This run uses the IHP SG13G2 PDK with a modified .lib file. The gates' delay, capacitance and power values were changed, so the results differ from those of the original IHP SG13G2. The other PDK files (.lef, .gds, wire RC) are unchanged.

==> config.mk <==
export PLATFORM = ihp-sg13g2
export DESIGN_NAME = spireg_master
export DESIGN_NICKNAME = d
export VERILOG_FILES = /design/src/rtl/spireg_master_pkg.sv /design/src/rtl/spireg_master_shift.sv /design/src/rtl/spireg_master.sv
export SDC_FILE = /design/constraint.sdc
export NUM_CORES = 1
export LEC_CHECK = 0
export BUFFER_PORTS_ARGS = -buffer_cell sg13g2_buf_2
export CORE_MARGIN = 20
export CORE_UTILIZATION = 30
export DETAILED_ROUTE_END_ITERATION = 10
export LIB_FILES = /design/modified/sg13g2_stdcell_typ_1p20V_25C.lib
export PLACE_DENSITY = 0.46
export SYNTH_ARGS = -nofsm -noshare
export SYNTH_HDL_FRONTEND = slang
export SYNTH_SLANG_ARGS = --single-unit
==> constraint.sdc <==
create_clock -name clk -period 5.4 [get_ports clk]
set_input_delay 0.27 -clock clk [delete_from_list [all_inputs] [get_ports clk]]
set_output_delay 0.27 -clock clk [all_outputs]
set_load 0.02 [all_outputs]
==> src/rtl/spireg_master_pkg.sv <==
// Shared encodings for the SPI register-bus master: operation codes,
// command-byte prefixes, filler byte and controller state type.
package spireg_master_pkg;

  typedef enum logic [1:0] {
    OP_STATUS = 2'd0,
    OP_READ   = 2'd1,
    OP_WRITE  = 2'd2,
    OP_FAST   = 2'd3
  } op_e;

  localparam logic [1:0] PFX_READ    = 2'b00;
  localparam logic [1:0] PFX_WRITE   = 2'b10;
  localparam logic [1:0] PFX_FAST    = 2'b11;
  localparam logic [7:0] STATUS_BYTE = 8'h00;
  localparam logic [7:0] FILL_BYTE   = 8'hFF;

  typedef enum logic [2:0] {
    ST_IDLE,
    ST_SETUP,
    ST_SHIFT,
    ST_NEXT,
    ST_HOLD,
    ST_GAP
  } state_e;

  function automatic logic [7:0] cmd_byte(input op_e op, input logic [5:0] addr);
    case (op)
      OP_READ:  return {PFX_READ, addr};
      OP_WRITE: return {PFX_WRITE, addr};
      OP_FAST:  return {PFX_FAST, addr};
      default:  return STATUS_BYTE;
    endcase
  endfunction

endpackage

==> src/rtl/spireg_master_shift.sv <==
// Mode-0 byte shifter with SCLK divider: one start pulse sends tx_byte MSB first,
// samples miso on each rising SCLK and pulses done once sclk has returned low.
module spireg_master_shift #(
  parameter int HALF_DIV = 1
) (
  input  logic       clk,
  input  logic       nrst,
  input  logic       start,
  input  logic [7:0] tx_byte,
  input  logic       miso,
  output logic       sclk,
  output logic       mosi,
  output logic       done,
  output logic [7:0] rx_byte
);
  localparam int DIV_W = (HALF_DIV > 1) ? $clog2(HALF_DIV) : 1;

  logic             active_reg;
  logic             phase_reg;
  logic [2:0]       bit_reg;
  logic [DIV_W-1:0] div_reg;
  logic [7:0]       tx_reg;
  logic [7:0]       rx_reg;
  logic             div_end;

  assign div_end = (div_reg == DIV_W'(HALF_DIV - 1));
  assign rx_byte = rx_reg;

  always_ff @(posedge clk or negedge nrst) begin
    if (!nrst) begin
      active_reg <= 1'b0;
      phase_reg  <= 1'b0;
      bit_reg    <= 3'd0;
      div_reg    <= '0;
      tx_reg     <= 8'h00;
      rx_reg     <= 8'h00;
      sclk       <= 1'b0;
      mosi       <= 1'b0;
      done       <= 1'b0;
    end else begin
      done <= 1'b0;
      if (start) begin
        active_reg <= 1'b1;
        phase_reg  <= 1'b0;
        bit_reg    <= 3'd0;
        div_reg    <= '0;
        tx_reg     <= tx_byte;
        mosi       <= tx_byte[7];
        sclk       <= 1'b0;
      end else if (active_reg) begin
        if (!div_end) begin
          div_reg <= div_reg + DIV_W'(1);
        end else begin
          div_reg <= '0;
          if (!phase_reg) begin
            sclk      <= 1'b1;
            phase_reg <= 1'b1;
            rx_reg    <= {rx_reg[6:0], miso};
          end else begin
            // mosi only moves on the falling edge, keeping mode-0 setup time
            sclk      <= 1'b0;
            phase_reg <= 1'b0;
            if (bit_reg == 3'd7) begin
              active_reg <= 1'b0;
              done       <= 1'b1;
            end else begin
              bit_reg <= bit_reg + 3'd1;
              tx_reg  <= {tx_reg[6:0], 1'b0};
              mosi    <= tx_reg[6];
            end
          end
        end
      end
    end
  end

endmodule

==> src/rtl/spireg_master.sv <==
// SPI register-bus master: sends a command byte, then streams register data
// (LSB byte first) for reads and writes, capturing the slave status byte.
module spireg_master #(
  parameter int REG_W    = 16,
  parameter int HALF_DIV = 1
) (
  input  logic             clk,
  input  logic             nrst,
  input  logic             cmd_valid,
  output logic             cmd_ready,
  input  logic [1:0]       cmd_op,
  input  logic [5:0]       cmd_addr,
  input  logic [5:0]       cmd_len,
  input  logic [REG_W-1:0] wr_data,
  input  logic             wr_vld,
  output logic             wr_rdy,
  output logic [REG_W-1:0] rd_data,
  output logic             rd_vld,
  output logic [7:0]       status,
  output logic             status_vld,
  output logic             busy,
  output logic             sclk,
  output logic             mosi,
  output logic             nss,
  input  logic             miso
);
  import spireg_master_pkg::*;

  localparam int         BPR       = REG_W / 8;
  localparam logic [2:0] LAST_BYTE = 3'(BPR - 1);
  localparam int         DIV_W     = (HALF_DIV > 1) ? $clog2(HALF_DIV) : 1;

  state_e           state_reg, state_next;
  logic [DIV_W-1:0] div_reg;
  op_e              op_reg;
  logic [5:0]       addr_reg, len_reg, reg_idx_reg;
  logic [2:0]       byte_idx_reg;
  logic             is_cmd_reg;
  logic [REG_W-1:0] wr_buf_reg, rd_acc_reg, rd_data_reg;
  logic             rd_vld_reg, status_vld_reg, busy_reg, nss_reg, cmd_ready_reg;
  logic [7:0]       status_reg;

  logic             has_data, last_byte, more, next_first, need_wdata, div_end, active_next;
  logic [2:0]       next_byte;
  logic [7:0]       wr_byte;
  logic [REG_W-1:0] rd_merged;
  logic             sh_start, sh_done;
  logic [7:0]       sh_tx, sh_rx;

  assign cmd_ready  = cmd_ready_reg;
  assign rd_data    = rd_data_reg;
  assign rd_vld     = rd_vld_reg;
  assign status     = status_reg;
  assign status_vld = status_vld_reg;
  assign busy       = busy_reg;
  assign nss        = nss_reg;

  spireg_master_shift #(.HALF_DIV(HALF_DIV)) u_shift (
    .clk     (clk),
    .nrst    (nrst),
    .start   (sh_start),
    .tx_byte (sh_tx),
    .miso    (miso),
    .sclk    (sclk),
    .mosi    (mosi),
    .done    (sh_done),
    .rx_byte (sh_rx)
  );

  // Position bookkeeping: counters name the byte just shifted; "next" is the one to start.
  always_comb begin
    has_data   = (op_reg == OP_READ) || (op_reg == OP_WRITE);
    last_byte  = (byte_idx_reg == LAST_BYTE);
    more       = is_cmd_reg ? has_data : !(last_byte && (reg_idx_reg == len_reg));
    next_first = is_cmd_reg || last_byte;
    next_byte  = next_first ? 3'd0 : byte_idx_reg + 3'd1;
    need_wdata = more && next_first && (op_reg == OP_WRITE);
    div_end    = (div_reg == DIV_W'(HALF_DIV - 1));
    wr_byte    = wr_buf_reg[7:0];
    rd_merged  = rd_acc_reg;
    for (int i = 0; i < BPR; i++) begin
      if (next_byte == 3'(i)) wr_byte = wr_buf_reg[i*8 +: 8];
      if (byte_idx_reg == 3'(i)) rd_merged[i*8 +: 8] = sh_rx;
    end
  end

  always_comb begin
    state_next = state_reg;
    sh_start   = 1'b0;
    sh_tx      = FILL_BYTE;
    wr_rdy     = 1'b0;
    case (state_reg)
      ST_IDLE:  if (cmd_valid && cmd_ready_reg) state_next = ST_SETUP;
      ST_SETUP: if (div_end) begin
        sh_start   = 1'b1;
        sh_tx      = cmd_byte(op_reg, addr_reg);
        state_next = ST_SHIFT;
      end
      ST_SHIFT: if (sh_done) state_next = ST_NEXT;
      ST_NEXT: begin
        // a stalled write keeps re-offering wr_rdy with the bus parked
        wr_rdy = need_wdata;
        if (!more) begin
          state_next = ST_HOLD;
        end else if (!need_wdata || wr_vld) begin
          sh_start   = 1'b1;
          state_next = ST_SHIFT;
          if (op_reg == OP_WRITE) sh_tx = need_wdata ? wr_data[7:0] : wr_byte;
        end
      end
      ST_HOLD:  if (div_end) state_next = ST_GAP;
      ST_GAP:   if (div_end) state_next = ST_IDLE;
      default:  state_next = ST_IDLE;
    endcase
    active_next = (state_next == ST_SETUP) || (state_next == ST_SHIFT) ||
                  (state_next == ST_NEXT)  || (state_next == ST_HOLD);
  end

  always_ff @(posedge clk or negedge nrst) begin
    if (!nrst) begin
      state_reg      <= ST_IDLE;
      div_reg        <= '0;
      op_reg         <= OP_STATUS;
      addr_reg       <= 6'd0;
      len_reg        <= 6'd0;
      reg_idx_reg    <= 6'd0;
      byte_idx_reg   <= 3'd0;
      is_cmd_reg     <= 1'b0;
      wr_buf_reg     <= '0;
      rd_acc_reg     <= '0;
      rd_data_reg    <= '0;
      rd_vld_reg     <= 1'b0;
      status_reg     <= 8'h00;
      status_vld_reg <= 1'b0;
      busy_reg       <= 1'b0;
      nss_reg        <= 1'b1;
      cmd_ready_reg  <= 1'b0;
    end else begin
      state_reg      <= state_next;
      div_reg        <= (state_next != state_reg || div_end) ? '0 : div_reg + DIV_W'(1);
      cmd_ready_reg  <= (state_next == ST_IDLE);
      busy_reg       <= active_next;
      nss_reg        <= !active_next;
      rd_vld_reg     <= 1'b0;
      status_vld_reg <= 1'b0;
      if (state_reg == ST_IDLE && state_next == ST_SETUP) begin
        op_reg       <= op_e'(cmd_op);
        addr_reg     <= cmd_addr;
        len_reg      <= cmd_len;
        is_cmd_reg   <= 1'b1;
        reg_idx_reg  <= 6'd0;
        byte_idx_reg <= 3'd0;
      end
      if (state_reg == ST_SHIFT && sh_done) begin
        if (is_cmd_reg) begin
          status_reg     <= sh_rx;
          status_vld_reg <= 1'b1;
        end else if (op_reg == OP_READ) begin
          rd_acc_reg <= rd_merged;
          if (last_byte) begin
            rd_data_reg <= rd_merged;
            rd_vld_reg  <= 1'b1;
          end
        end
      end
      if (state_reg == ST_NEXT && sh_start) begin
        is_cmd_reg   <= 1'b0;
        byte_idx_reg <= next_byte;
        reg_idx_reg  <= is_cmd_reg ? 6'd0 : (last_byte ? reg_idx_reg + 6'd1 : reg_idx_reg);
        if (need_wdata) wr_buf_reg <= wr_data;
      end
    end
  end

endmodule

==> ihp-sg13g2_excerpts/config.mk <==
# Excerpt of ihp-sg13g2/config.mk
# The design's config.mk overrides what is set with ?=.
export DONT_USE_CELLS += \
sg13g2_lgcp_1 \
sg13g2_sighold \
sg13g2_slgcp_1 \
sg13g2_dfrbp_2
export MIN_ROUTING_LAYER    ?= Metal2
export MAX_ROUTING_LAYER    ?= Metal5
==> ihp-sg13g2_excerpts/tech.lef <==
# Excerpt of ihp-sg13g2/lef/sg13g2_tech.lef
LAYER Metal2
  TYPE ROUTING ;
  DIRECTION VERTICAL ;
  PITCH 0.48 ;
  WIDTH 0.20 ;
END Metal2
LAYER Metal3
  TYPE ROUTING ;
  DIRECTION HORIZONTAL ;
  PITCH 0.42 ;
  WIDTH 0.20 ;
END Metal3
LAYER Metal4
  TYPE ROUTING ;
  DIRECTION VERTICAL ;
  PITCH 0.48 ;
  WIDTH 0.20 ;
END Metal4
LAYER Metal5
  TYPE ROUTING ;
  DIRECTION HORIZONTAL ;
  PITCH 0.42 ;
  WIDTH 0.20 ;
END Metal5
# Excerpt of ihp-sg13g2/lef/sg13g2_stdcell.lef
SITE CoreSite
  CLASS CORE ;
  SIZE 0.48 BY 3.78 ;
END CoreSite
==> ihp-sg13g2_excerpts/setRC.tcl <==
# Excerpt of ihp-sg13g2/setRC.tcl
# Resistance in kohm and capacitance in pF, per um of wire. Final timing uses extracted values instead.
set_layer_rc -layer Metal2 -resistance 2.53519E-03 -capacitance 1.69121E-04
set_layer_rc -layer Metal3 -resistance 1.54329E-03 -capacitance 1.82832E-04
set_layer_rc -layer Metal4 -resistance 6.31424E-04 -capacitance 1.66454E-04
set_layer_rc -layer Metal5 -resistance 6.84051E-04 -capacitance 8.57431E-05
set_wire_rc -signal -resistance 2.07259E-03 -capacitance 1.73072E-04
set_wire_rc -clock -resistance 2.48603E-03 -capacitance 1.44812E-04
==> ihp-sg13g2_excerpts/modified/cells.lib <==
/* Modified .lib (not the original IHP SG13G2 values) */
/* An excerpt, not the whole library; the values are the modified ones that the flow read. It holds,
   for a selection of cell families, the type with the most total area after synthesis (run 1). Some
   cells of the worst setup path after synthesis (run 1) are included. Some of that path's arcs have
   their delay table, with only the index points near the path's slews and loads. Of an arc's
   conditions, only those that set its delay on the path are kept. Further tables are examples, with
   their first few index points only. Everything else is left out. */
/* /design/modified/sg13g2_stdcell_typ_1p20V_25C.lib (modified) */
library (sg13g2_stdcell_typ_1p20V_25C) {
  delay_model : table_lookup;
  capacitive_load_unit (1,pf);
  leakage_power_unit : "1pW";
  time_unit : "1ns";
  voltage_unit : "1V";
  input_threshold_pct_fall : 50;
  input_threshold_pct_rise : 50;
  nom_voltage : 1.2;
  output_threshold_pct_fall : 50;
  output_threshold_pct_rise : 50;
  slew_lower_threshold_pct_fall : 20;
  slew_lower_threshold_pct_rise : 20;
  slew_upper_threshold_pct_fall : 80;
  slew_upper_threshold_pct_rise : 80;
  power_lut_template (POWER_7x7ds1) {
    variable_1 : input_transition_time;
    variable_2 : total_output_net_capacitance;
  }
  lu_table_template (TIMING_DELAY_7x7ds1) {
    variable_1 : input_net_transition;
    variable_2 : total_output_net_capacitance;
  }
  power_lut_template (passive_POWER_7x1ds1) {
    variable_1 : input_transition_time;
  }
  cell (sg13g2_a21o_1) {
    area : 12.7008;
    cell_leakage_power : 102.892;
    pin (X) {
      direction : "output";
      function : "((A1*A2)+B1)";
      timing () {
        related_pin : "A1";
        timing_sense : positive_unate;
        timing_type : combinational;
        cell_rise (TIMING_DELAY_7x7ds1) {
          index_1 ("0.0186, 0.0966, 0.174");
          index_2 ("0.001, 0.0234");
          values ( \
            "0.0807687, 0.15146", \
            "0.116643, 0.187459", \
            "0.142067, 0.214006" \
          );
        }
      }
    }
    pin (A1) {
      direction : "input";
      capacitance : 0.00323392;
    }
    pin (A2) {
      direction : "input";
      capacitance : 0.00334073;
    }
    pin (B1) {
      direction : "input";
      capacitance : 0.00313164;
    }
  }
  cell (sg13g2_and2_1) {
    area : 9.072;
    cell_leakage_power : 119.721;
    pin (X) {
      direction : "output";
      function : "(A*B)";
    }
    pin (A) {
      direction : "input";
      capacitance : 0.00231373;
    }
    pin (B) {
      direction : "input";
      capacitance : 0.00230787;
    }
  }
  cell (sg13g2_and4_1) {
    area : 14.5152;
    pin (X) {
      direction : "output";
      function : "(A*B*C*D)";
      timing () {
        related_pin : "D";
        timing_sense : positive_unate;
        timing_type : combinational;
        cell_fall (TIMING_DELAY_7x7ds1) {
          index_1 ("0.0186, 0.0966, 0.174");
          index_2 ("0.001, 0.0234, 0.039");
          values ( \
            "0.111004, 0.198847, 0.251217", \
            "0.169679, 0.258245, 0.310645", \
            "0.21112, 0.301819, 0.354155" \
          );
        }
      }
    }
    pin (A) {
      direction : "input";
      capacitance : 0.00215649;
    }
    pin (B) {
      direction : "input";
      capacitance : 0.00227117;
    }
    pin (C) {
      direction : "input";
      capacitance : 0.00226698;
    }
    pin (D) {
      direction : "input";
      capacitance : 0.00227423;
    }
  }
  cell (sg13g2_buf_1) {
    area : 7.2576;
    cell_leakage_power : 109.214;
    pin (X) {
      direction : "output";
      function : "A";
    }
    pin (A) {
      direction : "input";
      capacitance : 0.00224076;
    }
  }
  cell (sg13g2_buf_16) {
    area : 45.36;
    pin (X) {
      direction : "output";
      function : "A";
      timing () {
        related_pin : "A";
        timing_sense : positive_unate;
        timing_type : combinational;
        cell_fall (TIMING_DELAY_7x7ds1) {
          index_1 ("0.0186, 0.0966");
          index_2 ("0.001, 0.3744");
          values ( \
            "0.0555482, 0.114013", \
            "0.0881382, 0.147741" \
          );
        }
      }
    }
    pin (A) {
      direction : "input";
      capacitance : 0.0168794;
    }
  }
  cell (sg13g2_dfrbpq_1) {
    area : 48.9888;
    cell_leakage_power : 306.31;
    pin (Q) {
      direction : "output";
      function : "IQ";
      timing () {
        related_pin : "CLK";
        timing_sense : non_unate;
        timing_type : rising_edge;
        cell_rise (TIMING_DELAY_7x7ds1) {
          index_1 ("0.0186, 0.0966");
          index_2 ("0.001, 0.0234");
          values ( \
            "0.201642, 0.285807", \
            "0.250109, 0.335016" \
          );
        }
      }
    }
    pin (CLK) {
      direction : "input";
      capacitance : 0.00246502;
      internal_power () {
        rise_power (passive_POWER_7x1ds1) {
          index_1 ("0.0186, 0.0966");
          values ( \
            "0.0151341, 0.0146049" \
          );
        }
      }
    }
    pin (D) {
      direction : "input";
      capacitance : 0.00126346;
    }
    pin (RESET_B) {
      direction : "input";
      capacitance : 0.00452713;
    }
    ff (IQ,IQN) {
      clear : "RESET_B'";
      clocked_on : "CLK";
      next_state : "D";
    }
  }
  cell (sg13g2_inv_1) {
    area : 5.4432;
    cell_leakage_power : 61.7431;
    pin (Y) {
      direction : "output";
      function : "!(A)";
      timing () {
        related_pin : "A";
        timing_sense : negative_unate;
        timing_type : combinational;
        cell_rise (TIMING_DELAY_7x7ds1) {
          index_1 ("0.0186, 0.0966, 0.174");
          index_2 ("0.001, 0.0234");
          values ( \
            "0.0335205, 0.138382", \
            "0.0649284, 0.207628", \
            "0.0806187, 0.262479" \
          );
        }
      }
    }
    pin (A) {
      direction : "input";
      capacitance : 0.00298215;
    }
  }
  cell (sg13g2_mux2_1) {
    area : 18.144;
    cell_leakage_power : 278.363;
    pin (X) {
      direction : "output";
      function : "(!S*A0)+(S*A1)";
      timing () {
        related_pin : "S";
        timing_sense : negative_unate;
        timing_type : combinational;
        when : "(A0 * !A1)";
        cell_rise (TIMING_DELAY_7x7ds1) {
          index_1 ("0.0186, 0.0966");
          index_2 ("0.001, 0.0234");
          values ( \
            "0.127118, 0.203284", \
            "0.163749, 0.24003" \
          );
        }
      }
      internal_power () {
        related_pin : "S";
        rise_power (POWER_7x7ds1) {
          index_1 ("0.0186, 0.0966");
          index_2 ("0.001, 0.0234");
          values ( \
            "0.00934907, 0.00974109", \
            "0.00925499, 0.00962713" \
          );
        }
      }
    }
    pin (A0) {
      direction : "input";
      capacitance : 0.00328105;
    }
    pin (A1) {
      direction : "input";
      capacitance : 0.00340384;
    }
    pin (S) {
      direction : "input";
      capacitance : 0.00595937;
    }
  }
  cell (sg13g2_nand2_1) {
    area : 7.2576;
    cell_leakage_power : 65.8089;
    pin (Y) {
      direction : "output";
      function : "!(A*B)";
    }
    pin (A) {
      direction : "input";
      capacitance : 0.00323224;
    }
    pin (B) {
      direction : "input";
      capacitance : 0.00333549;
    }
  }
  cell (sg13g2_nand2_2) {
    area : 10.8864;
    pin (Y) {
      direction : "output";
      function : "!(A*B)";
      timing () {
        related_pin : "B";
        timing_sense : negative_unate;
        timing_type : combinational;
        cell_fall (TIMING_DELAY_7x7ds1) {
          index_1 ("0.3294, 0.6408, 1.263");
          index_2 ("0.001, 0.0468");
          values ( \
            "0.106674, 0.309271", \
            "0.133162, 0.408066", \
            "0.172307, 0.55485" \
          );
        }
      }
    }
    pin (A) {
      direction : "input";
      capacitance : 0.00626261;
    }
    pin (B) {
      direction : "input";
      capacitance : 0.00639871;
    }
  }
  cell (sg13g2_nor2_1) {
    area : 7.2576;
    cell_leakage_power : 85.4112;
    pin (Y) {
      direction : "output";
      function : "!(A+B)";
    }
    pin (A) {
      direction : "input";
      capacitance : 0.00249336;
    }
    pin (B) {
      direction : "input";
      capacitance : 0.00239363;
    }
  }
  cell (sg13g2_nor4_2) {
    area : 21.7728;
    pin (Y) {
      direction : "output";
      function : "!(A+B+C+D)";
      timing () {
        related_pin : "B";
        timing_sense : negative_unate;
        timing_type : combinational;
        cell_rise (TIMING_DELAY_7x7ds1) {
          index_1 ("0.0186, 0.0966");
          index_2 ("0.001, 0.0468");
          values ( \
            "0.156411, 0.560377", \
            "0.193705, 0.599625" \
          );
        }
      }
    }
    pin (A) {
      direction : "input";
      capacitance : 0.00472228;
    }
    pin (B) {
      direction : "input";
      capacitance : 0.00468807;
    }
    pin (C) {
      direction : "input";
      capacitance : 0.00465109;
    }
    pin (D) {
      direction : "input";
      capacitance : 0.00453786;
    }
  }
  cell (sg13g2_o21ai_1) {
    area : 9.072;
    cell_leakage_power : 120.308;
    pin (Y) {
      direction : "output";
      function : "!((A1+A2)*B1)";
      timing () {
        related_pin : "A1";
        timing_sense : negative_unate;
        timing_type : combinational;
        cell_rise (TIMING_DELAY_7x7ds1) {
          index_1 ("0.0186, 0.0966, 0.174");
          index_2 ("0.001, 0.0234");
          values ( \
            "0.070852, 0.237045", \
            "0.101069, 0.271394", \
            "0.120717, 0.300791" \
          );
        }
      }
      internal_power () {
        related_pin : "B1";
        rise_power (POWER_7x7ds1) {
          index_1 ("0.0186, 0.0966, 0.174");
          index_2 ("0.001, 0.0234, 0.039");
          values ( \
            "0.00293444, 0.0038243, 0.00381109", \
            "0.00266869, 0.00341533, 0.00348286", \
            "0.00292561, 0.00316469, 0.00340095" \
          );
        }
      }
    }
    pin (A1) {
      direction : "input";
      capacitance : 0.00316926;
    }
    pin (A2) {
      direction : "input";
      capacitance : 0.00314016;
    }
    pin (B1) {
      direction : "input";
      capacitance : 0.00301705;
    }
  }
  cell (sg13g2_or3_1) {
    area : 12.7008;
    cell_leakage_power : 67.0577;
    pin (X) {
      direction : "output";
      function : "(A+B+C)";
      timing () {
        related_pin : "A";
        timing_sense : positive_unate;
        timing_type : combinational;
        cell_rise (TIMING_DELAY_7x7ds1) {
          index_1 ("0.0186, 0.0966");
          index_2 ("0.001, 0.0234, 0.039");
          values ( \
            "0.0561641, 0.115011, 0.153039", \
            "0.0917345, 0.150925, 0.188918" \
          );
        }
      }
    }
    pin (A) {
      direction : "input";
      capacitance : 0.00285365;
    }
    pin (B) {
      direction : "input";
      capacitance : 0.00278039;
    }
    pin (C) {
      direction : "input";
      capacitance : 0.00264339;
    }
  }
  cell (sg13g2_xor2_1) {
    area : 14.5152;
    cell_leakage_power : 164.487;
    pin (X) {
      direction : "output";
      function : "(A^B)";
      timing () {
        related_pin : "B";
        timing_sense : positive_unate;
        timing_type : combinational;
        when : "!A";
        cell_rise (TIMING_DELAY_7x7ds1) {
          index_1 ("0.0966, 0.174");
          index_2 ("0.001, 0.0234");
          values ( \
            "0.151832, 0.338675", \
            "0.182279, 0.369232" \
          );
        }
      }
    }
    pin (A) {
      direction : "input";
      capacitance : 0.00494093;
    }
    pin (B) {
      direction : "input";
      capacitance : 0.00441662;
    }
  }
}
# results with the modified .lib
### Word-level counts from Yosys, hierarchy flattened

Cells that the tools add are included.

* bits of input ports: 35
* word-level logic and storage cells: 158
* bits in registers: 112

* multiplexer cells: 72
* equality and inequality tests: 20
* bitwise gates (word level): 5
* reductions and logical operators: 31
* add/sub/neg operators: 5

Operator list (count)
* 2-to-1 mux 8 bit: 8
* 2-to-1 mux 3 bit: 15
* 2-to-1 mux 1 bit: 36
* 2-to-1 mux 7 bit: 5
* 2-to-1 mux 6 bit: 4
* one-hot mux 8 bit (3 select lines): 1
* one-hot mux 3 bit (6 select lines): 1
* one-hot mux 8 bit (2 select lines): 1
* == test 3 x 1 -> 1 bit, second input constant: 4
* == test 3 x 2 -> 1 bit, second input constant: 4
* == test 3 bit, second input constant: 4
* AND reduction 4 bit: 3
* logical NOT 3 bit: 3
* AND reduction 2 bit: 4
* logical AND 1 bit: 7
* logical OR 1 bit: 7
* adder 3 x 1 -> 3 bit, second input constant: 2
* adder 6 x 1 -> 6 bit, second input constant: 1
* == test 6 bit: 1
* nonzero test 2 bit: 3
* NOT 1 bit: 5
* == test 2 bit, second input constant: 2
* != test 2 bit, second input constant: 2
* logical NOT 1 bit: 3
* other kinds (6): 7

### Logic depth before layout (Yosys ltp)

Gate-level depths: netlist (run 1).

* depth after elaboration: 16
* gate-level depth with buffers: 10

### Cells and area by module

A second synthesis (run 1) with hierarchy kept.

* cell total of the unflattened synthesis: 429
* area total of the unflattened synthesis: 9017.0 um^2

Modules (own cells, without submodules)
* spireg_master: area each 7113.9 um^2, cells an instance 334, sequential area each 3919.1 um^2, instances 1
* spireg_master_shift: area each 1903.0 um^2, cells an instance 95, sequential area each 1077.8 um^2, instances 1

### Worst setup path before layout (run 1)

OpenSTA, ideal clock, no wires.

* path kind: reg-to-reg
* from: register reg_idx_reg[2]
* to: register wr_buf_reg[10]
* arrival time: 1626 ps
* setup time: 153 ps
* data required time: 5247 ps
* path buffers: 2
* cell stages (with the launch flop): 9
* setup slack: 3621 ps
* cell sequence: dfrbpq_1 > xor2_1 > nor4_2 > and4_1 > nor4_2 > nand2_2 > buf_8 > buf_16 > mux2_1

* word-level cells in the longest chain between the ends: 13

Ends and longest elaborated chain
* from (decl): line spireg_master.sv:36 `logic [5:0] addr_reg, len_reg, reg_idx_reg;`
* from (signal assigned): line spireg_master.sv:169 `reg_idx_reg <= is_cmd_reg ? 6'd0 : (last_byte ? reg_idx_reg + 6'd1 : reg_idx_reg);`
* == test 6 bit (*): line spireg_master.sv:74 `more = is_cmd_reg ? has_data : !(last_byte && (reg_idx_reg == len_reg));`
* logical AND 1 bit (*): line spireg_master.sv:74
* logical NOT 1 bit (*): line spireg_master.sv:74
* 2-to-1 mux 1 bit (*): line spireg_master.sv:74
* logical AND 1 bit (2 in series): line spireg_master.sv:77 `need_wdata = more && next_first && (op_reg == OP_WRITE);`
* logical NOT 1 bit: line spireg_master.sv:105 `end else if (!need_wdata || wr_vld) begin`
* logical OR 1 bit: line spireg_master.sv:105
* 2-to-1 mux 1 bit: line spireg_master.sv:105
* 2-to-1 mux 1 bit: line spireg_master.sv:103 `if (!more) begin`
* one-hot mux 1 bit (2 select lines): line spireg_master.sv:92 `case (state_reg)`
* logical AND 1 bit: line spireg_master.sv:166 `if (state_reg == ST_NEXT && sh_start) begin`
* AND reduction 2 bit (no source line) (*)
* to (signal assigned): line spireg_master.sv:170 `if (need_wdata) wr_buf_reg <= wr_data;`
* to (decl): line spireg_master.sv:39 `logic [REG_W-1:0] wr_buf_reg, rd_acc_reg, rd_data_reg;`

Mark *: on every way between the ends. The rest lies on a longest branch, timed or not.
A chain may end at the register's enable or synchronous reset.

### Worst setup path after layout (run 1)

* from: register reg_idx_reg[0]
* to: register u_shift.rx_reg[3] (netlist: u_shift.rx_byte[3])

* word-level cells in the longest chain between the ends: 13

Ends and longest elaborated chain
* == test 6 bit (*): line spireg_master.sv:74
* logical AND 1 bit (*): line spireg_master.sv:74
* logical NOT 1 bit (*): line spireg_master.sv:74
* 2-to-1 mux 1 bit (*): line spireg_master.sv:74
* logical AND 1 bit (2 in series): line spireg_master.sv:77
* logical NOT 1 bit: line spireg_master.sv:105
* logical OR 1 bit: line spireg_master.sv:105
* 2-to-1 mux 1 bit: line spireg_master.sv:105
* 2-to-1 mux 1 bit (*): line spireg_master.sv:103
* one-hot mux 1 bit (2 select lines) (*): line spireg_master.sv:92
* NOT 1 bit (no source line) (*)
* AND reduction 4 bit (no source line) (*)
* to (signal assigned): line spireg_master_shift.sv:58 `rx_reg <= {rx_reg[6:0], miso};`
* to (decl): line spireg_master_shift.sv:23 `logic [7:0] rx_reg;`

Marked as above.

### Use of the excerpt's cells after synthesis (run 1)

Cells by type
* dfrbpq_1: count 102, area 4996.9 um^2
* mux2_1: count 88, area 1596.7 um^2
* o21ai_1: count 21, area 190.5 um^2
* buf_1: count 25, area 181.4 um^2
* nand2_1: count 21, area 152.4 um^2
* nor2_1: count 16, area 116.1 um^2
* a21o_1: count 8, area 101.6 um^2
* xor2_1: count 6, area 87.1 um^2
* inv_1: count 13, area 70.8 um^2
* buf_16: count 1, area 45.4 um^2
* nor4_2: count 2, area 43.5 um^2
* and2_1: count 4, area 36.3 um^2
* and4_1: count 2, area 29.0 um^2
* nand2_2: count 2, area 21.8 um^2
* or3_1: count 1, area 12.7 um^2
* other types (19): count 89, area 955.9 um^2
* total: count 401, area 8638.1 um^2

### Cell delays on the worst setup path before layout (run 1)

OpenSTA, ideal clock, no wires.

* path kind: reg-to-reg
* clock arrival at the launching flip-flop: 0.0000 ns

Arcs
* dfrbpq_1: arc CLK -> Q, transitions rise -> rise, input transition 0.0000 ns, load capacitance 0.0178 pF, arc delay 0.2531 ns, output arrival 0.2531 ns
* xor2_1: arc B -> X, transitions rise -> rise, input transition 0.1053 ns, load capacitance 0.0047 pF, arc delay 0.1859 ns, output arrival 0.4390 ns
* nor4_2: arc C -> Y, transitions rise -> fall, input transition 0.0989 ns, load capacitance 0.0128 pF, arc delay 0.1107 ns, output arrival 0.5497 ns
* and4_1: arc D -> X, transitions fall -> fall, input transition 0.0809 ns, load capacitance 0.0070 pF, arc delay 0.1817 ns, output arrival 0.7314 ns
* nor4_2: arc B -> Y, transitions fall -> rise, input transition 0.0540 ns, load capacitance 0.0301 pF, arc delay 0.4308 ns, output arrival 1.1623 ns
* nand2_2: arc B -> Y, transitions rise -> fall, input transition 0.4618 ns, load capacitance 0.0083 pF, arc delay 0.1553 ns, output arrival 1.3176 ns
* buf_8: arc A -> X, transitions fall -> fall, input transition 0.1071 ns, load capacitance 0.0520 pF, arc delay 0.1073 ns, output arrival 1.4249 ns
* buf_16: arc A -> X, transitions fall -> fall, input transition 0.0330 ns, load capacitance 0.0590 pF, arc delay 0.0707 ns, output arrival 1.4956 ns
* mux2_1: arc S -> X, transitions fall -> rise, input transition 0.0241 ns, load capacitance 0.0012 pF, arc delay 0.1306 ns, output arrival 1.6262 ns

* arrival time: 1.6262 ns
* data required time: 5.2468 ns
* setup slack: 3.6207 ns

# results with the modified .lib
==> results.txt, run 1 <==
The run finished, with violations left. The checks that failed: fanout limit. In this run the horizontal extent of the chip is 209.7 microns.

The number of antenna violations at the first check in global routing was 0. The max-slew headroom at the worst pin was 0.6179. The number of cells on the critical path was 6.

In this design, the stage delay of the slowest critical-path cell is 580 ps. The floorplan has 44 rows. In the layout the commonest cells are dfrbpq_1 (102), mux2_1 (88), buf_2 (76). Total track usage: 0.04855. The synthesized netlist contains 34 unique library cells. The worst register-to-register path begins at reg_idx_reg[0]. After detailed routing, the wire length on Metal2 is 7.607 mm.

The tools report the buffer cell driving the clock tree root as buf_8. The initial core utilization came out at 0.3065. The most critical setup path has its startpoint at reg_idx_reg[0]. At the pin with the least slew margin, the transition time is 958.1 ps.

The tools report the final RePlAce weighted congestion as 0.5423. The number of buffers and inverters on the critical path is 0, and the post-CTS setup-driven buffer insertion count is 0. For the hold violation total from the final report, the log shows 0. The detailed-route DRC error count was 0. The tools report the launch instance of the worst min-delay path as cmd_op[1]. After detailed routing, the average wire length per cell comes to 31.23 microns. After global routing the overflow that remains totals 0. Setup violations remaining at the end of the flow were counted as 0.

Summed over all nets, wire length on Metal3 after detailed routing comes to 7.682 mm. The number of nets handed over by synthesis was 436. The clock reaches the later pin of the worst-skew pair after 260 ps. Dividing total power by cell area gives a power density of 308.2 nW/um^2. Counting I/O delays and the setup requirement, the final critical path takes 2418 ps.

Die footprint: 43970 sq um. The area occupied by registers came out at 4997 sq um. The final count of pins violating max slew is 0. The simple logic cell fraction of the synthesized area is 0.1086, and the number of DRC markers after the initial detailed-route iteration is 101. The maximum net fanout on the critical path works out to 8. The number of max-fanout violations in the final report is 1, and the global-route wire length before repair is 23.96 mm. Number of global-route vias before repair: 3460.

Mux cell area share after synthesis: 0.1848. In this run the tool buffered the top-level ports with 66 buffer cells. In the routed layout, each cell is associated on average with a via count of 6.206. Summed over all layers, the routed wires come to 15.30 mm. The clock drives 102 sinks.

The logs give 0 for the hold-fix buffer count after cts and 401 for the count of mapped cells out of synthesis. In this run the standard cell core region covers 28180 sq um. Counting along the longest clock path gives a buffer depth of 2. The fraction of final layout cells with drive strength greater than 1 came out at 0.2102. Setup repair after global routing left no endpoint under its margin. The largest individual stage delay along the critical path comes from the cell nand3b_1.

For the worst setup path, the data required time is 5500 ps. At the worst endpoint, the arrival time is 2510 ps. The logs give 67 for the count of pins on the block boundary and 3231 sq um for the area used by multi-input combinational logic.

The repair_antennas step left the layout with diodes totalling 0. The post-synthesis share of cell area spent on xor and xnor gates came out at 0.01848. Among cell families on the critical path, the largest total delay comes from simple AND/OR/NAND/NOR gates.

The run gives 1 as the count of synthesis-stage warnings from yosys. The run gives 8.126 ps as the clock skew after layout. The number of max-capacitance violations reported is 0. The signal on the critical path passes through xor2_1 -> nor4_2 -> a22oi_1 -> a21oi_2 -> nand3b_1 -> mux2_1. The well-tap cell count was 0; the area fraction in compound gates after synthesis was 0.06214. After routing, the total negative slack on setup checks comes to 0 ps. The post-synthesis sequential area ratio is 0.5785, and the detailed-placement wirelength estimate is 11.87 mm.

The class of the tightest hold or removal check was in -> reg. The layout has 1760 filler cells. Across all hold checks on the routed design, the worst slack comes to 194.1 ps. The worst setup path is launched from a flip-flop. Once the clock tree was built, the resizer swapped 0 gates to a different size.

Detailed routing inserted a total of 3041 vias. The mean instance size in the synthesized netlist is 21.54 sq um. In this run, CTS created clock tree buffers numbering 17. The worst setup path is of the reg -> reg kind. In the final design database the tool counted 517 nets. The tools report the kind of end point of the critical path as a flip-flop. After synthesis, the largest family of logic cells by area is multiplexers. H-tree depth reported by CTS: 4. Across all register-to-register paths, the minimum setup slack is 2980 ps. Clock-pin slew was measured on the worst setup and hold paths at 30 ps. Along the worst hold path, the cell count comes to 3. Measured along the y axis, the die boundary spans 209.7 microns. The tools report the synthesized cell area as 8638 sq um. Relative area change from synthesis to final layout: 15.25%.

In this run the remaining antenna-violating nets after routing total 0. The total leakage power is 1207 nW, and the fraction of the cycle the final worst path needs is 0.4478. The path depth of the worst reg2reg path came out at 6. The number of iterations in the first detailed-routing pass is 4. TritonCTS built the clock tree. The run gives 413.6 MHz as the upper clock frequency limit.

The tools report the worst-case vdd ir drop as 2.675 mV. For the length of routed Metal4 wiring, the log shows 15 microns. The most frequent standard cell in the layout excluding fill and tap cells was dfrbpq_1. The flip-flop and latch count after synthesis was 102; the largest net degree at the start of global routing was 17.
[cells in the mapped netlist]
cell type  count  area (sq um)
dfrbpq_1     102          4997
mux2_1        88          1597
buf_1         25         181.4
nand2_1       21         152.4
o21ai_1       21         190.5
nor2_1        16         116.1
inv_1         13         70.76
a21oi_1       11         99.79
nand2b_1      11         99.79
nand3_1       11         99.79
nor3_1         9         81.65
a21o_1         8         101.6
a22oi_1        8         86.79
nor2b_1        6         54.43
xor2_1         6         87.09
nand3b_1       5         63.50
nand4_1        5         54.43
xnor2_1        5         72.58
and2_1         4         36.29
buf_2          4         36.29
a21oi_2        2         29.03
a221oi_1       2         29.03
and4_1         2         29.03
buf_4          2         29.03
buf_8          2         47.17
nand2_2        2         21.77
nor2_2         2         21.77
nor4_2         2         43.55
buf_16         1         45.36
nand2b_2       1         14.52
nor3_2         1         16.33
nor4_1         1         10.89
or2_1          1         9.072
or3_1          1         12.70
[through the flow]
| stage | cells | utilization | setup slack [ps] | area [sq um] | power, mW |
|---|---|---|---|---|---|
| floorplan | 401 | - | 3621 | 8638 | 2.055 |
| global placement | 463 | 0.3235 | 3011 | 9116 | 2.122 |
| detailed placement | 463 | 0.3235 | 2944 | 9116 | 2.127 |
| CTS | 490 | 0.3533 | 2935 | 9956 | 3.095 |
| global route | 490 | 0.3533 | 2736 | 9956 | 3.170 |
| finish | 490 | 0.3533 | 2982 | 9956 | 3.068 |
[where the power goes]
| part | switching, mW | internal, mW |
|---|---|---|
| Sequential | 0.0847 | 1.68 |
| Combinational | 0.149 | 0.200 |
| Clock | 0.214 | 0.744 |
[worst reg2reg max path, stage delays in order (launching register included)]
cell and delay, ps:
dfrbpq_1 340, xor2_1 180, nor4_2 390, a22oi_1 300, a21oi_2 210, nand3b_1 580
mux2_1 270
[path summary, 6_finish.rpt]
kind	to
setup / recovery	u_shift.rx_byte[3]
hold / removal	op_reg[1]
max in group asynchronous	rd_acc_reg[2]
setup reg to reg	u_shift.rx_byte[3]
min in group asynchronous	wr_buf_reg[7]
hold reg to reg	nss
[cell families after synthesis]
| group | count (synthesis) |
|---|---|
| DFF | 102 |
| and+or+nand+nor | 101 |
| muxes | 88 |
| AOI/OAI and AO/OA | 52 |
| buffers and inverters | 47 |
| xor gates and xnor gates | 11 |
[routing by layer]
| metal | part of all wire | global-route usage | vias to the layer above |
|---|---|---|---|
| Metal5 | 0 | 0 | - |
| Metal4 | 0.00098 | 0 | 0 |
| Metal3 | 0.50 | 0.08640 | 10 |
| Metal2 | 0.50 | 0.1099 | 1390 |
| Metal1 | - | - | 1641 |
[area by class of cell]
| class | count | share of cell area |
|---|---|---|
| clock buffer | 27 | 0.08438 |
| sequential | 102 | 0.5019 |
| multi-input combinational | 252 | 0.3246 |
| inverter | 13 | 0.007108 |
| timing repair buffer | 96 | 0.08201 |
Note: power is estimated with default switching activity, not from simulation.
==> inputs of run 2 (changes only) <==
==> constraint.sdc (replaced) <==
create_clock -name clk -period 2.39 [get_ports clk]
set_input_delay 0.1195 -clock clk [delete_from_list [all_inputs] [get_ports clk]]
set_output_delay 0.1195 -clock clk [all_outputs]
set_load 0.02 [all_outputs]
# results with the modified .lib
==> results.txt, run 2 (same netlist as run 1, synthesis figures left out) <==
The flow ran to the end, but the final reports show violations. The final reports fail on fanout limit. The final count of pins violating max slew was 0; the overall die width was 209.7 microns. No sink is reached through more buffers than the 2 on the longest clock path.

The slew at the pin with the worst max-slew slack was 485.5 ps; the hold-fix buffer count after cts was 0. For this run, the slowest stage of the critical path takes 390 ps. The logs give 260 ps for the later-pin clock latency in the skew report and 0.3065 for the initial core utilization.

Max-slew headroom at the worst pin: 0.8064. The top cell types in the final layout, fill and taps aside, are dfrbpq_1 (102), mux2_1 (88), buf_2 (80). The design received a total of 0 well taps at floorplan. Metal3 demand-to-capacity share in global routing: 0.08624. TritonCTS built the clock tree. The layout has 1767 filler cells. The count of non-filler cells in the finished layout was 505. The antenna diode count is 0, and the number of antenna violations at the first check in global routing is 0.

In this run the worst hold path is classified as in -> reg. Family with the most delay on the worst path: simple AND/OR/NAND/NOR gates. The quantity of I/O buffers inserted on ports was 66. Number of max-fanout violations in the final report: 1. Derived from the worst setup path, the maximum achievable clock frequency is 464.4 MHz. The floorplan has 44 rows. CTS placed an instance of buf_8 at the clock tree root. At the worst endpoint, the required time is 2480 ps.

The clock drives 102 sinks. Setup violations remaining at the end of the flow were counted as 0. Counting tap cells, the placed design contains a total of 478 instances.

The die footprint is 43970 sq um, and the total power per unit cell area is 688.3 nW/um^2. From synthesis to final layout, the design area changed by 16.59%. Traced cell by cell, the critical path runs through xor2_1 -> nor4_2 -> and4_1 -> nor4_2 -> nand2_2 -> buf_1 -> mux2_1. Entering global routing, the biggest net connects 17 pins. Pin placement for this block handled 67 I/O pins.

The logs give 1196 nW for the total leakage power and 11.93 mm for the detailed-placement wirelength estimate. Data on the critical path arrives at its endpoint at 2250 ps. The fraction of final layout cells with drive strength greater than 1 is 0.2119. The logs give 70.50 ps for the worst-case hold slack and 0 for the hold violation total from the final report.

The number of iterations in the first detailed-routing pass came out at 4. The setup TNS after final layout came out at 0 ps. Once the clock tree was built, the setup fixing pass inserted 0 buffers.

The run gives 4997 sq um as the area occupied by registers. Using the TritonRoute via totals, the vias-per-cell ratio works out to 6.149. The H-tree was split into 4 levels. The routed layout has 3105 vias. For this block, the initial DRC count from the detailed router was 88. Number of max-capacitance violations reported: 0. Clock-pin slew was measured on the worst setup and hold paths at 20 ps. In this run the worst path has a maximum fanout of 8. The run gives 28180 sq um as the placeable core area. The logs give 0.0002009 for the Metal4 demand-to-capacity share in global routing and 0.1085 for the global-route Metal2 utilization.

The routed design has 15.51 mm of wire. Among all stages on the critical path, the largest delay is contributed by nor4_2. The worst setup path category was reg -> reg. At the end of routability-driven placement, the weighted congestion stood at 0.5425.

Fraction of the cycle the final worst path needs: 0.9010. In this run, CTS created clock tree buffers numbering 17. The setup slack of the critical path after layout was 236.7 ps.

The number of global-route vias before repair is 3465. Leaving out fill and tap cells, the most frequent cell in the layout is dfrbpq_1. The worst-case vdd ir drop was 13.72 mV. The remaining global-route overflow came out at 0. The smallest clock period supported by the final layout is computed as 2153 ps. The net count of the finished layout is 532.

The worst setup path is launched from a flip-flop. The tools report the detailed-route DRC error count as 0. The worst setup path is captured at a flip-flop. For the clock skew after layout, the log shows 15.04 ps. Setup repair after global routing left no endpoint under its margin. The run gives 0.04824 as the total track usage. The number of gates resized after CTS was 0. The finished cells cover 10070 sq um. The global routing's busiest layer is Metal2. The post-detailed-route count of antenna-violating nets is 0, and the number of buffers and inverters on the critical path is 1. OpenSTA, run right after detailed placement, puts the worst setup slack at 280.3 ps. The cell repeated most along the worst path is nor4_2. Summing all placed instances gives a cell area of 9232 sq um.

For the global-route wire length before repair, the log shows 23.73 mm. The area used by multi-input combinational logic is 3231 sq um, and the die span in y is 209.7 microns. After detailed routing, the average wire length per cell comes to 30.70 microns.
[run 2: path summary, 6_finish.rpt]
path / start / to / slack (ps) / cells after the start
max in group asynchronous: nrst / rd_data[13] / 1600 / 4
worst min register to register: u_shift.bit_reg[2] / u_shift.bit_reg[2] / 390 / 2
worst max-delay path: reg_idx_reg[0] / wr_buf_reg[5] / 240 / 7
worst min-delay path: cmd_op[0] / op_reg[0] / 70 / 2
worst max register to register: reg_idx_reg[0] / wr_buf_reg[5] / 240 / 7
min in group asynchronous: nrst / wr_buf_reg[11] / 130 / 1
[run 2: where the power goes]
part	switching [mW]	internal [mW]	total [mW]
Combinational	0.334	0.462	0.796
Clock	0.478	1.68	2.16
Sequential	0.189	3.79	3.98
Total	1.00	5.93	6.93
[run 2: metal layers]
layer	wire, microns	vias up	share of wire
Metal1	-	1672	-
Metal5	0	-	0
Metal2	7638	1407	0.49
Metal4	77	0	0.0050
Metal3	7790	26	0.50
[run 2: metrics by stage]
| stage | util | total power, mW |
|---|---|---|
| final | 0.3574 | 6.933 |
| after global placement | 0.3276 | 4.807 |
| after global routing | 0.3574 | 7.148 |
| after CTS | 0.3574 | 6.986 |
| after floorplan | - | 4.642 |
| after detailed placement | 0.3276 | 4.816 |
[run 2: layout make-up]
cell class              count  area share
inverters                  13    0.007026
repair buffers            111     0.09260
clock buffers              27     0.08341
flip-flops and latches    102      0.4961
multi-input cells         252      0.3208
[run 2: worst reg2reg max path, stage by stage, from the launching register on]
cell      delay [ps]
dfrbpq_1         310
xor2_1           200
nor4_2           390
and4_1           390
nor4_2           140
nand2_2          150
buf_1            200
mux2_1           220
==> inputs of run 3 (changes only) <==
==> constraint.sdc (replaced) <==
create_clock -name clk -period 2.39 [get_ports clk]
set_input_delay 0.3585 -clock clk [delete_from_list [all_inputs] [get_ports clk]]
set_output_delay 0.3585 -clock clk [all_outputs]
set_load 0.02 [all_outputs]
# results with the modified .lib
==> results.txt, run 3 (same netlist as run 1, synthesis figures left out) <==
VDD sags by at most 6.727 mV. The completed layout was analyzed and its total power is 6.940 mW. Setup repair after global routing left no endpoint under its margin. The finished layout holds 505 standard cells, fillers aside. The final RePlAce weighted congestion was 0.5405; the overall die width was 209.7 microns. TritonCTS built the clock tree. Post-CTS timing repair inserted 0 buffers for setup. Summing all placed instances gives a cell area of 9230 sq um.

Leaving out fill and tap cells, the most frequent cells in the layout are dfrbpq_1 (102), mux2_1 (88), buf_2 (79). Detailed routing inserted a total of 3144 vias. After global routing the overflow that remains totals 0.

Later-pin clock latency in the skew report: 260 ps. After clock tree synthesis, the clock-pin slew on the worst setup and hold paths is 20 ps. Setup violations remaining at the end of the flow were counted as 0.

The total clock buffers created by CTS was 17; the setup slack after placement was 280.3 ps. The fraction of the cycle the final worst path needs was 0.8980; the largest net degree at the start of global routing was 17. The die footprint was 43970 sq um; the number of antenna violations at the first check in global routing was 0. The tree is rooted in a buf_8. The placement row count was 44; the initial core utilization was 0.3065. The detailed-route DRC error count came out at 0. The cell with the biggest individual delay on the critical path was and4_1. Counting every sink on the clock net gives 102. For this run, the top clock speed supported by timing is 465.9 MHz. The tool flagged a number of max-cap violations equal to 0. The final count of pins violating max slew was 0; the relative area change from synthesis to final layout was 16.57%.

The library cell used most frequently in the layout, excluding fill and tap cells, is dfrbpq_1. After detailed routing, the average wire length per cell comes to 30.48 microns. The routed design has 15.39 mm of wire.

In this run the vertical extent of the chip is 209.7 microns. The run gives 0 as the post-detailed-route count of antenna-violating nets. The number of instances resized during post-cts repair is 0, and the length of routed wiring on Metal2 is 7.387 mm. The antenna diode count is 0, and the length of routed Metal4 wiring is 94 microns. In this run the count of I/O pins placed on the die edge is 67.

The class of the tightest hold or removal check was in -> reg. The run gives 28180 sq um as the placeable core area. In this design, the critical path's most frequently occurring cell is nor4_2. The number of DRC markers after the initial detailed-route iteration came out at 103. The run gives 243.8 ps as the setup slack of the critical path after layout.

The clock skew after layout came out at 8.099 ps. The fraction of final layout cells with drive strength greater than 1 is 0.2099. The run gives 0.04844 as the total track usage. The worst setup path is of the reg -> reg kind. The shortest clock period the worst path allows after layout is 2146 ps, and the summed area of non-filler cells in the final layout is 10070 sq um. After detailed routing, the number of vias per cell comes to 6.226.

The max-slew headroom at the worst pin is 0.7891. The tools report the global-route wire length before repair as 23.85 mm. The count of buffers added on input and output ports is 66. For the pin with the worst max-slew slack, the measured transition is 528.7 ps. Summed over all nets, wire length on Metal3 after detailed routing comes to 7.910 mm. The biggest cell delay along the critical path works out to 390 ps.

The H-tree was split into 4 levels. In this run the worst path has a maximum fanout of 8. The longest clock path from root to sink contains 2 buffers. Summed over all cells, the static leakage comes to 1202 nW. The run finished, with violations left.

The hold-fix buffer count after cts was 0. The required time at the endpoint of the critical path was 2490 ps; the detailed-placement wirelength estimate was 12.13 mm. The tools report the final net count as 532. The total of fill cells in the finished design was 1746. The kind of end point of the critical path is a flip-flop.

The critical path goes through xor2_1 -> nor4_2 -> and4_1 -> nor4_2 -> nand2_2 -> buf_1 -> mux2_1. The number of max-fanout violations in the final report came out at 1. In this run the power density over the cells is 689.1 nW/um^2. The well-tap cell count came out at 0. The final reports fail on fanout limit. The kind of start point of the critical path was a flip-flop.

Setup total negative slack on the finished layout was measured at 0 ps. Before antenna repair, the detailed router went through 4 iterations. The number of global-route vias before repair came out at 3479. Hold violation total from the final report: 0. Including well taps, the total number of placed cells is 478.

At the worst endpoint, the arrival time is 2250 ps.
-- run 3: changes by cell type in the layout (fill, tap and decap cells not counted) --
cell,delta
buf_2,-1
buf_1,+1
-- run 3: power by group --
group	internal, mW	total [mW]	switching (mW)
combinational	0.463	0.806	0.343
clock	1.68	2.16	0.477
sequential	3.79	3.98	0.189
total	5.93	6.94	1.01
-- run 3: metal layers --
layer   GRT usage  part of all wire
Metal3    0.08925              0.51
Metal5          0                 0
Metal2     0.1057              0.48
Metal4          0            0.0061
-- run 3: critical path, delay by kind of cell (launching register included) --
kind                   cells  cell delay, ps
XOR/XNOR                   1             170
buffers and inverters      1             200
flip-flops                 1             340
multiplexers               1             220
AND/OR/NAND/NOR            4            1060
-- run 3: area by class of cell --
type	count	area, sq um	share of cell area
Clock buffer	27	840.1	0.08342
Inverter	13	70.76	0.007027
Multi-Input combinational cell	252	3231	0.3209
Sequential cell	102	4997	0.4962
Timing Repair Buffer	111	930.8	0.09243
-- run 3: worst paths after layout --
kind | from | slack [ps] | cells after the start | to
worst max-delay path | reg_idx_reg[0] | 240 | 7 | wr_buf_reg[7]
worst min-delay path | wr_data[9] | 310 | 2 | wr_buf_reg[9]
worst max register to register | reg_idx_reg[0] | 240 | 7 | wr_buf_reg[7]
worst min register to register | rd_data[12] | 390 | 1 | rd_data[12]
max in group asynchronous | nrst | 1450 | 4 | rd_acc_reg[0]
min in group asynchronous | nrst | 330 | 1 | wr_buf_reg[3]
-- run 3: metrics by stage --
stage / hold WS [ps] / utilization
6_report: 306.6 / 0.3573
5_1_grt: 272.1 / 0.3573
4_1_cts: 271.5 / 0.3573
3_5_place_dp: 377.8 / 0.3275
3_3_place_gp: 372.8 / 0.3275
2_1_floorplan: 358.1 / -
